### src/rtl/sdram_wr_burst_reader.sv
// Drains full bursts from the SDRAM write-path FIFO into the SDRAM controller, one word per beat request.
// Optional handshake timeout: define SDRAM_WR_BURST_TIMEOUT_EN.
module sdram_wr_burst_reader #(
    parameter int                DATA_W      = 16,
    parameter int                CNT_W       = 10,
    parameter int                BURST_LEN   = 8,
    parameter int                ADDR_W      = 24,
    parameter logic [ADDR_W-1:0] ADDR_BASE   = '0,
    parameter logic [ADDR_W-1:0] ADDR_END    = 24'hFFFFF8,
    parameter int                TIMEOUT_CYC = 1023
) (
    input  logic              clk,
    input  logic              rst,
    input  logic              fifo_empty,
    input  logic [CNT_W-1:0]  fifo_count,
    input  logic [DATA_W-1:0] fifo_dout,
    output logic              fifo_ren,
    output logic              wr_req,
    output logic [ADDR_W-1:0] wr_addr,
    input  logic              wr_ack,
    input  logic              wr_data_req,
    output logic [DATA_W-1:0] wr_data,
    input  logic              wr_done,
    output logic              busy,
    output logic              underflow,
    output logic              timeout_err,
    output logic [1:0]        state_dbg
);

    // Handshakes: wr_req is held until the wr_ack pulse; each wr_data_req beat is
    // answered by a FIFO read whose data appears on wr_data the following cycle.
    typedef enum logic [1:0] {S_IDLE, S_REQ, S_DATA, S_WAIT} state_t;

    localparam logic [CNT_W-1:0]  BURST_CNT  = CNT_W'(BURST_LEN);
    localparam logic [ADDR_W-1:0] BURST_STEP = ADDR_W'(BURST_LEN);

    state_t            state, state_nxt;
    logic [CNT_W-1:0]  beat_cnt, beat_cnt_nxt;
    logic [ADDR_W-1:0] addr_nxt, addr_adv;
    logic              req_nxt, under_nxt, tmo_nxt;
    logic              accept, ren_raw, tmo_hit;

`ifdef SDRAM_WR_BURST_TIMEOUT_EN
    logic [10:0] tmo_cnt;

    always_ff @(posedge clk) begin
        if (rst || state_nxt != state) begin
            tmo_cnt <= '0;
        end else if (state == S_REQ || state == S_WAIT) begin
            tmo_cnt <= tmo_cnt + 11'd1;
        end
    end

    assign tmo_hit = (state == S_REQ || state == S_WAIT) &&
                     (tmo_cnt == 11'(TIMEOUT_CYC - 1));
`else
    assign tmo_hit = 1'b0;
`endif

    // Arithmetic wraps modulo 2^ADDR_W; the end compare is exact equality.
    assign addr_adv = (wr_addr == ADDR_END) ? ADDR_BASE : wr_addr + BURST_STEP;

    always_comb begin
        state_nxt    = state;
        beat_cnt_nxt = beat_cnt;
        addr_nxt     = wr_addr;
        req_nxt      = 1'b0;
        under_nxt    = underflow;
        tmo_nxt      = 1'b0;
        accept       = 1'b0;
        ren_raw      = 1'b0;
        case (state)
            S_IDLE: begin
                if (fifo_count >= BURST_CNT) state_nxt = S_REQ;
            end
            S_REQ: begin
                req_nxt = 1'b1;
                if (wr_ack) begin
                    req_nxt   = 1'b0;
                    state_nxt = S_DATA;
                end else if (tmo_hit) begin
                    req_nxt      = 1'b0;
                    tmo_nxt      = 1'b1;
                    beat_cnt_nxt = '0;
                    state_nxt    = S_IDLE;
                end
            end
            S_DATA: begin
                accept  = wr_data_req && (beat_cnt < BURST_CNT);
                ren_raw = accept && !fifo_empty;
                if (accept) begin
                    beat_cnt_nxt = beat_cnt + CNT_W'(1);
                    if (fifo_empty) under_nxt = 1'b1;
                end
                if (wr_done) begin
                    addr_nxt     = addr_adv;
                    beat_cnt_nxt = '0;
                    state_nxt    = S_IDLE;
                end else if (accept && beat_cnt == BURST_CNT - CNT_W'(1)) begin
                    state_nxt = S_WAIT;
                end
            end
            S_WAIT: begin
                if (wr_done) begin
                    addr_nxt     = addr_adv;
                    beat_cnt_nxt = '0;
                    state_nxt    = S_IDLE;
                end else if (tmo_hit) begin
                    tmo_nxt      = 1'b1;
                    beat_cnt_nxt = '0;
                    state_nxt    = S_IDLE;
                end
            end
            default: state_nxt = S_IDLE;
        endcase
    end

    always_ff @(posedge clk) begin
        if (rst) begin
            state       <= S_IDLE;
            beat_cnt    <= '0;
            wr_addr     <= ADDR_BASE;
            wr_req      <= 1'b0;
            underflow   <= 1'b0;
            timeout_err <= 1'b0;
        end else begin
            state       <= state_nxt;
            beat_cnt    <= beat_cnt_nxt;
            wr_addr     <= addr_nxt;
            wr_req      <= req_nxt;
            underflow   <= under_nxt;
            timeout_err <= tmo_nxt;
        end
    end

    // A reset cycle must never consume a FIFO word, even if it lands mid-burst.
    assign fifo_ren  = ren_raw && !rst;
    assign wr_data   = fifo_dout;
    assign busy      = (state != S_IDLE);
    assign state_dbg = state;

endmodule

### config.mk
export PLATFORM = asap7
export DESIGN_NAME = sdram_wr_burst_reader
export DESIGN_NICKNAME = d
export VERILOG_FILES = /design/src/rtl/sdram_wr_burst_reader.sv
export SDC_FILE = /design/constraint.sdc
export NUM_CORES = 1
export LEC_CHECK = 0
export BUFFER_PORTS_ARGS = -buffer_cell BUFx2_ASAP7_75t_R
export CORE_ASPECT_RATIO = 0.6
export CORE_MARGIN = 1
export CORE_UTILIZATION = 45
export CORNER = TC
export CTS_BUF_LIST = BUFx8_ASAP7_75t_R
export DETAILED_ROUTE_END_ITERATION = 7
export GPL_ROUTABILITY_DRIVEN = 1
export PLACE_DENSITY_LB_ADDON = 0.1
export SYNTH_ARGS = -nofsm -noshare
export SYNTH_HDL_FRONTEND = slang
export SYNTH_SLANG_ARGS = --single-unit
### constraint.sdc
# times in ps, capacitances in fF
create_clock -name clk -period 850 [get_ports clk]
set_input_delay 170 -clock clk [delete_from_list [all_inputs] [get_ports clk]]
set_output_delay 170 -clock clk [all_outputs]
set_load 10 [all_outputs]
After elaboration in Yosys (flattened, before gate mapping):

Index checks and enable logic that the tools add are counted.

* add/subtract/negate cells: 2
* multipliers: 0
* div/mod/pow operators: 0
* $lt $le $gt $ge: 2
* equal/unequal tests: 10
* shifts and indexed selects: 0
* muxes and demuxes: 13
* bitwise logic cells: 1
* reduce and logical (&&, ||, !) cells: 15

Operators with widths (count)
* $mux 10: 3
* $add 24x4->24 const B: 1
* $eq 24x24->1 const B: 1
* $mux 24: 1
* $pmux 10 s2: 1
* $add 10x1->10 const B: 1
* $eq 10x3->1 const B: 1
* $ge 10x4->1 const B: 1
* $lt 10x4->1 const B: 1
* $mux 2: 5
* $pmux 2 s4: 1
* $ne 2x2->1 const B: 3
* $ne 3x3->1 const B: 2
* $reduce_and 3->1: 2
* $eq 2x2->1 const B: 2
* $logic_and 1x1->1: 4
* $reduce_and 4->1: 1
* $reduce_bool 2->1: 2
* $reduce_or 2->1: 2
* $eq 2x1->1 const B: 1
* $logic_not 1->1: 2
* $logic_not 2->1: 1
* $mux 1: 2
* $reduce_and 2->1: 1
* $not 1->1: 1

* bits in registers: 38
* latch bits: 0
* bits in writable memories: 0
* bits in read-only memories: 0
* bits of input ports: 32
* output and inout bits: 47
* logic and storage cells: 48
* memories: 0

Logic depth before layout (Yosys ltp):

Gate-level depths: netlist (run 1).

* word-level depth: 6
* depth in mapped cells: 7
* gate-level depth less buffers: 5

Worst setup path after synthesis (run 1):

OpenSTA, ideal clock, no wires.

* path type: input port to output port
* from: input wr_data_req
* to: output fifo_ren
* arrival time: 318.5 ps
* data required time: 680.0 ps
* path slack: 361.5 ps
* stages: 4
* path buffers: 0
* cell sequence: AND4x1 NAND2x1 OR5x1 INVx1

* word-level cells in the longest chain between the ends: 4

RTL lines
* from (decl): line 21 `input logic wr_data_req,`
* $logic_and 1x1->1: line 89 `accept = wr_data_req && (beat_cnt < BURST_CNT);`
* $logic_and 1x1->1: line 90 `ren_raw = accept && !fifo_empty;`
* $mux 1: line 72 `case (state)`
* $logic_and 1x1->1: line 137 `assign fifo_ren = ren_raw && !rst;`
* to (decl): line 17 `output logic fifo_ren,`

Every way passes these cells.

Final worst setup path (run 1):

Same ends and word-level chain as after synthesis.

==> run summary, run 1 <==
Final ANT Viol Nets: 0
RD Place Congestion: 0.528
Worst-skew pair later-pin latency: 48 ps
Cell taking the most area after synthesis: DFFHQNx1
Final setup margin: 338 ps
Startpoint class of the critical path: input port
Top cell type's share of synthesized area: 40.3%
Critical Path End: fifo_ren
Critical path required time: 680 ps
Row cnt: 21
Die area: 91.3 sq um
Dpl ws: 338 ps
Maximum vdd ir drop: 1.46 mV
Fraction of layout cells with a size suffix above 1: 31.0%
CTS tree: built
Final hold violations: 0
Yosys warns: 1
Worst hold stages: 1
Via density: 6.62
Gr ovfl total: 0
Final period util: 60.2%
PortBufs: 39
Worst slew pin tran: 150 ps
Top-level I/O count: 79
Slew headroom: 53.0%
Largest net degree at the start of global routing: 21
Critical Path, Cell by Cell: BUFx2, AND4x1, NAND2x1, OR5x1, INVx1, BUFx2
M2 wire length: 181 um
Nets: 260
Reg2reg start: wr_addr[4]$_SDFFE_PP0P_
R2r endpoint: wr_addr[19]$_SDFFE_PP0P_
Max cap viols: 0
Worst-path fanout max: 3
Critical path's most frequent cell: BUFx2
Cell Area, Synth: 25.4 sq um
Reg2reg setup slack: 521 ps
M4 WL: 49 um
CTS sink cnt: 35
Post_cts resized: 0
Postcts setup bufs: 0
Critical path class: input port to primary output
Post-synthesis cell type count: 24
Crit path max-delay cell type: OR5x1
CP max stage delay: 49 ps
CP startpoint: wr_data_req
Root Buffer: BUFx8
TNS Setup: 0 ps
P per Cell Area: 3630 nW/um^2
Layout area overhead: 12.6%
Num CTS Buffers: 5
Clock-pin slew on the worst setup and hold paths: 14 ps
Clk_skew: 2.94 ps
Starting density of the core: 46.5%
Die width: 11.7 um
Total vias in the final route: 1795
DRC: 0
Mapped Cells: 209
Placed cell area: 27.3 sq um
Synth Area per Inst: 0.121 sq um
Total Wirelength: 450 um
Tot GR Track Use: 6.25%
Die Height: 7.81 um
Synth area leaders: DFFHQNx1, BUFx2, OAI21x1, OR3x1, INVx1
Pwr Total: 0.104 mW
Hold Buf Count CTS: 0
Fill count: 299
M3 Wirelength: 187 um
Slew Viols, Final: 0
Peak Freq: 1.95 GHz
Antenna fix cells: 0
Register area: 10.2 sq um
Worst EP arrival: 342 ps
R2R depth: 5
Core footprint: 54.5 sq um
Sequential area share after synthesis: 40.3%
Status: finished clean
Design area: 28.5 sq um
Unrepaired setup endpoints after global routing: false
Hold Crit Class: flop to flop
Leakage: 26.4 nW
WL/cell: 1.66 um
Crit path time final: 512 ps
DP HPWL: 344 um
H-tree depth: 2
Vias in the first global route: 1769
Area occupied by multi-input gates: 11.5 sq um
FF+latch count, synth: 35
Final setup vio count: 0
Worst setup EP type: primary output
Clk buf depth: 2
Starting DRT DRC Count: 16
First drt pass iteration count: 4
Wire length of the first global-routing pass: 744 um
cell families after synthesis:
group,synth area share [%]
flops,40.3
other cells,0.173
simple gates,28.7
buf+inv,14.3
xor+xnor,3.16
compound gates,13.4
state kept, by name, summed over array words and instances, names as in the netlist:
name and flops:
beat_cnt 10, wr_addr 21, underflow 1, state_dbg 2, wr_req 1
synthesized netlist by cell type:
cell / n
TIELOx1: 1
AOI21x1: 8
OR5x1: 7
NAND2x1: 8
OA211x2: 2
AO31x2: 1
BUFx6f: 1
AND3x2: 1
AND2x2: 7
OA21x2: 3
BUFx2: 28
INVx1: 31
XNOR2x2: 5
AND3x1: 12
OR4x1: 10
OAI21x1: 13
OR3x1: 17
NOR2x1: 5
AND5x1: 1
AND4x1: 4
OR2x2: 6
DFFHQNx1: 35
AO21x1: 2
BUFx3: 1
placed cells by master, fill, tap and decap left out:
cell type  instances
BUFx2             39
OR3x1             17
DFFHQNx1          35
OAI21x1           13
OR2x2              6
OA21x2             3
NOR2x1             5
INVx1             32
XNOR2x2            5
AOI21x1            8
TIELOx1            4
AO21x1             2
OR4x1             10
OR5x1              7
AND2x2             7
BUFx8              7
AND3x1            12
OA211x2            2
AND5x1             1
AND3x2             1
AO31x2             1
AND4x1             4
NAND2x1            8
cell type report:
cell class	instances	area share, %
tie cells	4	0.613
clock inverters	1	0.153
clock buffers	7	4.29
repair buffers	39	9.96
flip-flops and latches	35	35.8
well taps	42	4.29
inverters	31	4.75
multi-input cells	112	40.2
how the worst min path moves through the flow:
stage | from | end | slack, ps
3_3_place_gp | beat_cnt[5]$_SDFFE_PP0P_ | beat_cnt[5]$_SDFFE_PP0P_ | 53
3_5_place_dp | beat_cnt[7]$_SDFFE_PP0P_ | beat_cnt[7]$_SDFFE_PP0P_ | 54
6_report | beat_cnt[7]$_SDFFE_PP0P_ | beat_cnt[7]$_SDFFE_PP0P_ | 54
5_1_grt | beat_cnt[7]$_SDFFE_PP0P_ | beat_cnt[7]$_SDFFE_PP0P_ | 55
4_1_cts | beat_cnt[7]$_SDFFE_PP0P_ | beat_cnt[7]$_SDFFE_PP0P_ | 54
2_1_floorplan | beat_cnt[5]$_SDFFE_PP0P_ | beat_cnt[5]$_SDFFE_PP0P_ | 52
where the power goes:
group          total (mW)  switching, mW  internal (mW)
logic             0.00876        0.00628        0.00246
registers          0.0502       0.000639         0.0495
clock network      0.0446         0.0166         0.0280
total               0.104         0.0235         0.0800
stage by stage:
stage	util [%]	instances	hold slack, ps
4_1_cts	52.4	271	54.0
3_3_place_gp	50.1	263	53.2
6_report	52.4	271	53.7
2_1_floorplan	-	212	51.6
3_5_place_dp	50.1	263	53.8
5_1_grt	52.4	271	54.8
critical path: cells and delay by family:
kind	cells	cell delay (ps)
buffers and inverters	3	61
and+or+nand+nor	3	109
routing by layer:
metal	up-vias	part of all wire (%)	global-route usage, %
M2	922	40	14.0
M4	50	11	2.85
M6	0	0	0
M5	0	6.9	3.37
M3	111	42	10.9
M1	712	-	-
M7	-	0	0
Note: power is estimated with default switching activity, not from simulation.
==> inputs of run 2 (changes only) <==
==> constraint.sdc (replaced) <==
# times in ps, capacitances in fF
create_clock -name clk -period 410 [get_ports clk]
set_input_delay 82 -clock clk [delete_from_list [all_inputs] [get_ports clk]]
set_output_delay 82 -clock clk [all_outputs]
set_load 10 [all_outputs]
==> run 2 against run 1 <==
Compared with the run above:
- total power rose by 94%
- critical path depth fell by 1
- via count fell by 4.1%
- final cell count rose by 0.37%
- count of clock-buffer cells in the layout fell by 2
- die area did not move
- largest power group unchanged
==> run summary, run 2 (synthesized netlist as in run 1, its figures left out) <==
Status: finished clean
Postcts setup bufs: 0
Leakage: 26.3 nW
Maximum vdd ir drop: 3.05 mV
WHS Endpoint: beat_cnt[7]$_SDFFE_PP0P_
Wire length of the first global-routing pass: 737 um
Total vias in the final route: 1722
Worst hold stages: 1
Nets: 261
Number of flip-flops under the largest register name: 21
Final setup margin: 57.6 ps
Hold Buf Count CTS: 0
Final period util: 85.9%
Unrepaired setup endpoints after global routing: false
Total Wirelength: 444 um
Vias in the first global route: 1753
Worst setup EP type: primary output
Largest net degree at the start of global routing: 21
DP Cell Count: 264
Max cap viols: 0
Starting density of the core: 46.5%
Tot GR Track Use: 6.18%
Worst EP arrival: 270 ps
R2R depth: 5
Critical path required time: 328 ps
Die Height: 7.81 um
Num CTS Buffers: 5
Clock-pin slew on the worst setup and hold paths: 14 ps
Hold wc startpoint: beat_cnt[7]$_SDFFE_PP0P_
Worst-skew pair later-pin latency: 47 ps
Core footprint: 54.5 sq um
Most frequent cells in the layout: BUFx2, DFFHQNx1, INVx1
Largest Register: wr_addr
R2r endpoint: wr_addr[19]$_SDFFE_PP0P_
CTS sink cnt: 35
P per Cell Area: 7050 nW/um^2
RD Place Congestion: 0.524
Final hold violations: 0
TNS Setup: 0 ps
Root Buffer: BUFx8
CTS tree: built
Row cnt: 21
Startpoint class of the critical path: flop
Peak Freq: 2.84 GHz
Dpl ws: 63.8 ps
Layout area overhead: 12.1%
WL/cell: 1.63 um
Hold slack: 54.2 ps
Layout Cells excl Fill: 272
Slew headroom: 56.2%
Register area: 10.2 sq um
Slew Viols, Final: 0
DRC: 0
Via density: 6.33
First drt pass iteration count: 2
H-tree depth: 2
Fill count: 303
Die width: 11.7 um
Util after Layout: 52.1%
Critical path class: flop to primary output
Final ANT Viol Nets: 0
Worst-path fanout max: 4
Clk buf depth: 2
Area occupied by multi-input gates: 11.5 sq um
Gr ovfl total: 0
Reg2reg start: wr_addr[10]$_SDFFE_PP0P_
PortBufs: 39
Crit path time final: 352 ps
Antenna fix cells: 0
Post_cts resized: 0
Starting DRT DRC Count: 20
Die area: 91.3 sq um
Hold Crit Class: flop to flop
DP HPWL: 342 um
Most common cell after layout, fill and taps aside: BUFx2
Reg2reg setup slack: 107 ps
Fraction of layout cells with a size suffix above 1: 31.7%
Top-level I/O count: 79
Final setup vio count: 0
Worst slew pin tran: 140 ps
Clk_skew: 1.96 ps
==> run 2: worst max path at each step <==
| stage | slack, ps | depth (start not counted) | start | endpoint |
|---|---|---|---|---|
| final | 58 | 5 | beat_cnt[3]$_SDFFE_PP0P_ | fifo_ren |
| after global routing | 50 | 5 | beat_cnt[3]$_SDFFE_PP0P_ | fifo_ren |
| after CTS | 57 | 5 | beat_cnt[3]$_SDFFE_PP0P_ | fifo_ren |
| after detailed placement | 64 | 6 | wr_done | wr_addr[19]$_SDFFE_PP0P_ |
| after global placement | 65 | 6 | wr_done | wr_addr[19]$_SDFFE_PP0P_ |
| after floorplan | 98 | 4 | wr_data_req | fifo_ren |
==> run 2: routing by layer <==
metal	part of all wire (%)	vias up	global-route usage [%]	wire length (um)
M7	0	-	0	0
M5	5.2	0	2.60	23
M2	43	874	13.9	191
M1	-	714	-	-
M3	43	87	11.4	190
M6	0	0	0	0
M4	9.0	47	2.58	40
==> run 2: critical path: stages, from the launching register on <==
cell      delay, ps
DFFHQNx1         64
AND4x1           46
NAND2x1          17
OR5x1            48
INVx1            10
BUFx2            37
==> run 2: report_power, final <==
part | switching (mW) | internal, mW | total [mW]
sequential | 0.00132 | 0.103 | 0.104
combinational | 0.0129 | 0.00510 | 0.0180
clock | 0.0352 | 0.0433 | 0.0784
==> run 2: area by class of cell <==
cell class | count | area share [%]
well taps | 42 | 4.31
multi-input cells | 112 | 40.4
clock inverters | 3 | 0.616
clock buffers | 5 | 3.08
flip-flops and latches | 35 | 35.9
inverters | 31 | 4.77
tie cells | 4 | 0.616
repair buffers | 40 | 10.3
==> run 2: stage by stage <==
stage	power [mW]	cell area, sq um
floorplan	0.134	25.5
global placement	0.125	27.4
detailed placement	0.125	27.4
CTS	0.201	28.4
global route	0.205	28.4
finish	0.200	28.4
==> inputs of run 3 (changes only) <==
--- a/config.mk
+++ b/config.mk
@@ -8,12 +8,13 @@
 export BUFFER_PORTS_ARGS = -buffer_cell BUFx2_ASAP7_75t_R
 export CORE_ASPECT_RATIO = 0.6
 export CORE_MARGIN = 1
-export CORE_UTILIZATION = 45
+export CORE_UTILIZATION = 40
 export CORNER = TC
 export CTS_BUF_LIST = BUFx8_ASAP7_75t_R
 export DETAILED_ROUTE_END_ITERATION = 7
 export GPL_ROUTABILITY_DRIVEN = 1
-export PLACE_DENSITY_LB_ADDON = 0.1
+export MAX_ROUTING_LAYER = M5
+export PLACE_DENSITY_LB_ADDON = 0.12
 export SYNTH_ARGS = -nofsm -noshare
 export SYNTH_HDL_FRONTEND = slang
 export SYNTH_SLANG_ARGS = --single-unit
==> run 3 against run 2 <==
Compared with the run above:
- combinational power barely moved
- sequential share of layout area fell by 0.15 points
- highest routed layer unchanged
- fmax fell by 0.12%
- via count fell by 1.8%
- routed wire length fell by 0.68%
- count of clock-buffer cells in the layout rose by 1
- setup slack got worse by 0.42 ps
- die area rose by 9.8%
- total power rose by 2.8%
- non-clock buffer count did not move
==> run summary, run 3 (synthesized netlist as in run 1, its figures left out) <==
Worst-skew pair later-pin latency: 47 ps
Clk_skew: 1.93 ps
Dpl ws: 62.6 ps
Postcts setup bufs: 0
Crit path time final: 353 ps
Layout Cells excl Fill: 273
Clock-pin slew on the worst setup and hold paths: 15 ps
Total Wirelength: 441 um
Critical Path, Cell by Cell: AND4x1, NAND2x1, OR5x1, INVx1, BUFx2
Clk pwr share: 40.7%
Die area: 100 sq um
Row cnt: 22
DP HPWL: 335 um
Worst-path fanout max: 4
Layout area overhead: 12.5%
Most frequent cells in the layout: BUFx2, DFFHQNx1, INVx1
CTS sink cnt: 35
Fill count: 327
Core footprint: 60.6 sq um
Post_cts resized: 0
DRC: 0
Max cap viols: 0
R2r endpoint: wr_addr[19]$_SDFFE_PP0P_
Unrepaired setup endpoints after global routing: false
TNS Setup: 0 ps
WP depth: 5
Via density: 6.19
Die Height: 8.17 um
Startpoint class of the critical path: flop
Die width: 12.3 um
Antenna fix cells: 0
P per Cell Area: 7220 nW/um^2
Worst slew pin tran: 152 ps
H-tree depth: 2
DP Cell Count: 266
Critical Path End: fifo_ren
Crit path max-delay cell type: DFFHQNx1
Starting density of the core: 41.8%
CP startpoint: beat_cnt[3]$_SDFFE_PP0P_
Starting DRT DRC Count: 39
Reg2reg start: wr_addr[10]$_SDFFE_PP0P_
Share of total power in sequential cells: 50.5%
Largest Register: wr_addr
Pwr Total: 0.206 mW
Slew Viols, Final: 0
Worst hold stages: 1
CTS tree: built
Status: finished clean
Worst EP arrival: 271 ps
Switching pwr: 0.0481 mW
Peak Freq: 2.83 GHz
Tot GR Track Use: 7.13%
Hold slack: 53.7 ps
Final setup vio count: 0
Root Buffer: BUFx8
Design area: 28.5 sq um
CP max stage delay: 64 ps
Maximum vdd ir drop: 3.05 mV
Total vias in the final route: 1691
Nets: 261
RD Place Congestion: 0.533
Critical path required time: 328 ps
Util after Layout: 47.1%
WP buf/inv: 2
Fraction of layout cells with a size suffix above 1: 31.4%
Critical path class: flop to primary output
Gate power share: 8.8%
Final ANT Viol Nets: 0
PortBufs: 39
Final hold violations: 0
Clk buf depth: 2
Final period util: 86.0%
Num CTS Buffers: 5
WL/cell: 1.62 um
Hold Crit Class: flop to flop
P_int: 0.158 mW
Placed cell area: 27.4 sq um
Switching share of power: 23.3%
Largest net degree at the start of global routing: 21
Final setup margin: 57.2 ps
Top-level I/O count: 79
Leakage: 26.4 nW
Worst setup EP type: primary output
Most common cell after layout, fill and taps aside: BUFx2
Vias in the first global route: 1538
First drt pass iteration count: 2
Wire length of the first global-routing pass: 708 um
Gr ovfl total: 0
R2R depth: 5
Hold Buf Count CTS: 0
Top delay family on crit path: simple AND/OR/NAND/NOR gates
Slew headroom: 52.4%
Number of flip-flops under the largest register name: 21
Reg2reg setup slack: 111 ps
[run 3: cell types whose count changed in the layout (fill, tap and decap cells not counted), sizes merged]
cell / before / now
BUF: 45 / 46
INV: 34 / 32
[run 3: final cells by class]
cell class | count | area (sq um) | area share [%]
sequential | 35 | 10.2 | 35.8
clock inverter | 1 | 0.0583 | 0.204
tie | 4 | 0.175 | 0.613
tap | 44 | 1.28 | 4.50
multi-input combinational | 112 | 11.5 | 40.2
inverter | 31 | 1.36 | 4.75
clock buffer | 6 | 1.05 | 3.68
timing repair buffer | 40 | 2.93 | 10.3
[run 3: worst register-to-register path, delay by kind of cell (launching register included)]
kind,cells,stage delay (ps)
AO/OA/AOI/OAI,1,14
flip-flops,1,66
AND/OR/NAND/NOR,4,209
[run 3: power by group through the flow]
stage / Sequential, mW / Combinational (mW) / Clock, mW
after floorplan: 0.106 / 0.0277 / 0
after global placement: 0.107 / 0.0182 / 0
after detailed placement: 0.107 / 0.0181 / 0
after CTS: 0.104 / 0.0182 / 0.0850
after global routing: 0.104 / 0.0189 / 0.0872
final: 0.104 / 0.0181 / 0.0840
[run 3: worst min path at each step]
stage	start	endpoint	slack [ps]
floorplan	beat_cnt[5]$_SDFFE_PP0P_	beat_cnt[5]$_SDFFE_PP0P_	52
global placement	beat_cnt[5]$_SDFFE_PP0P_	beat_cnt[5]$_SDFFE_PP0P_	53
detailed placement	beat_cnt[7]$_SDFFE_PP0P_	beat_cnt[7]$_SDFFE_PP0P_	54
CTS	beat_cnt[7]$_SDFFE_PP0P_	beat_cnt[7]$_SDFFE_PP0P_	54
global route	beat_cnt[5]$_SDFFE_PP0P_	beat_cnt[5]$_SDFFE_PP0P_	56
finish	beat_cnt[5]$_SDFFE_PP0P_	beat_cnt[5]$_SDFFE_PP0P_	54
[run 3: per-layer routing]
layer / vias up / wire length (um) / global-route usage [%]
M7: - / 0 / -
M1: 713 / - / -
M5: 0 / 17 / 2.15
M3: 81 / 150 / 7.62
M2: 851 / 239 / 15.1
M6: 0 / 0 / -
M4: 46 / 34 / 2.48
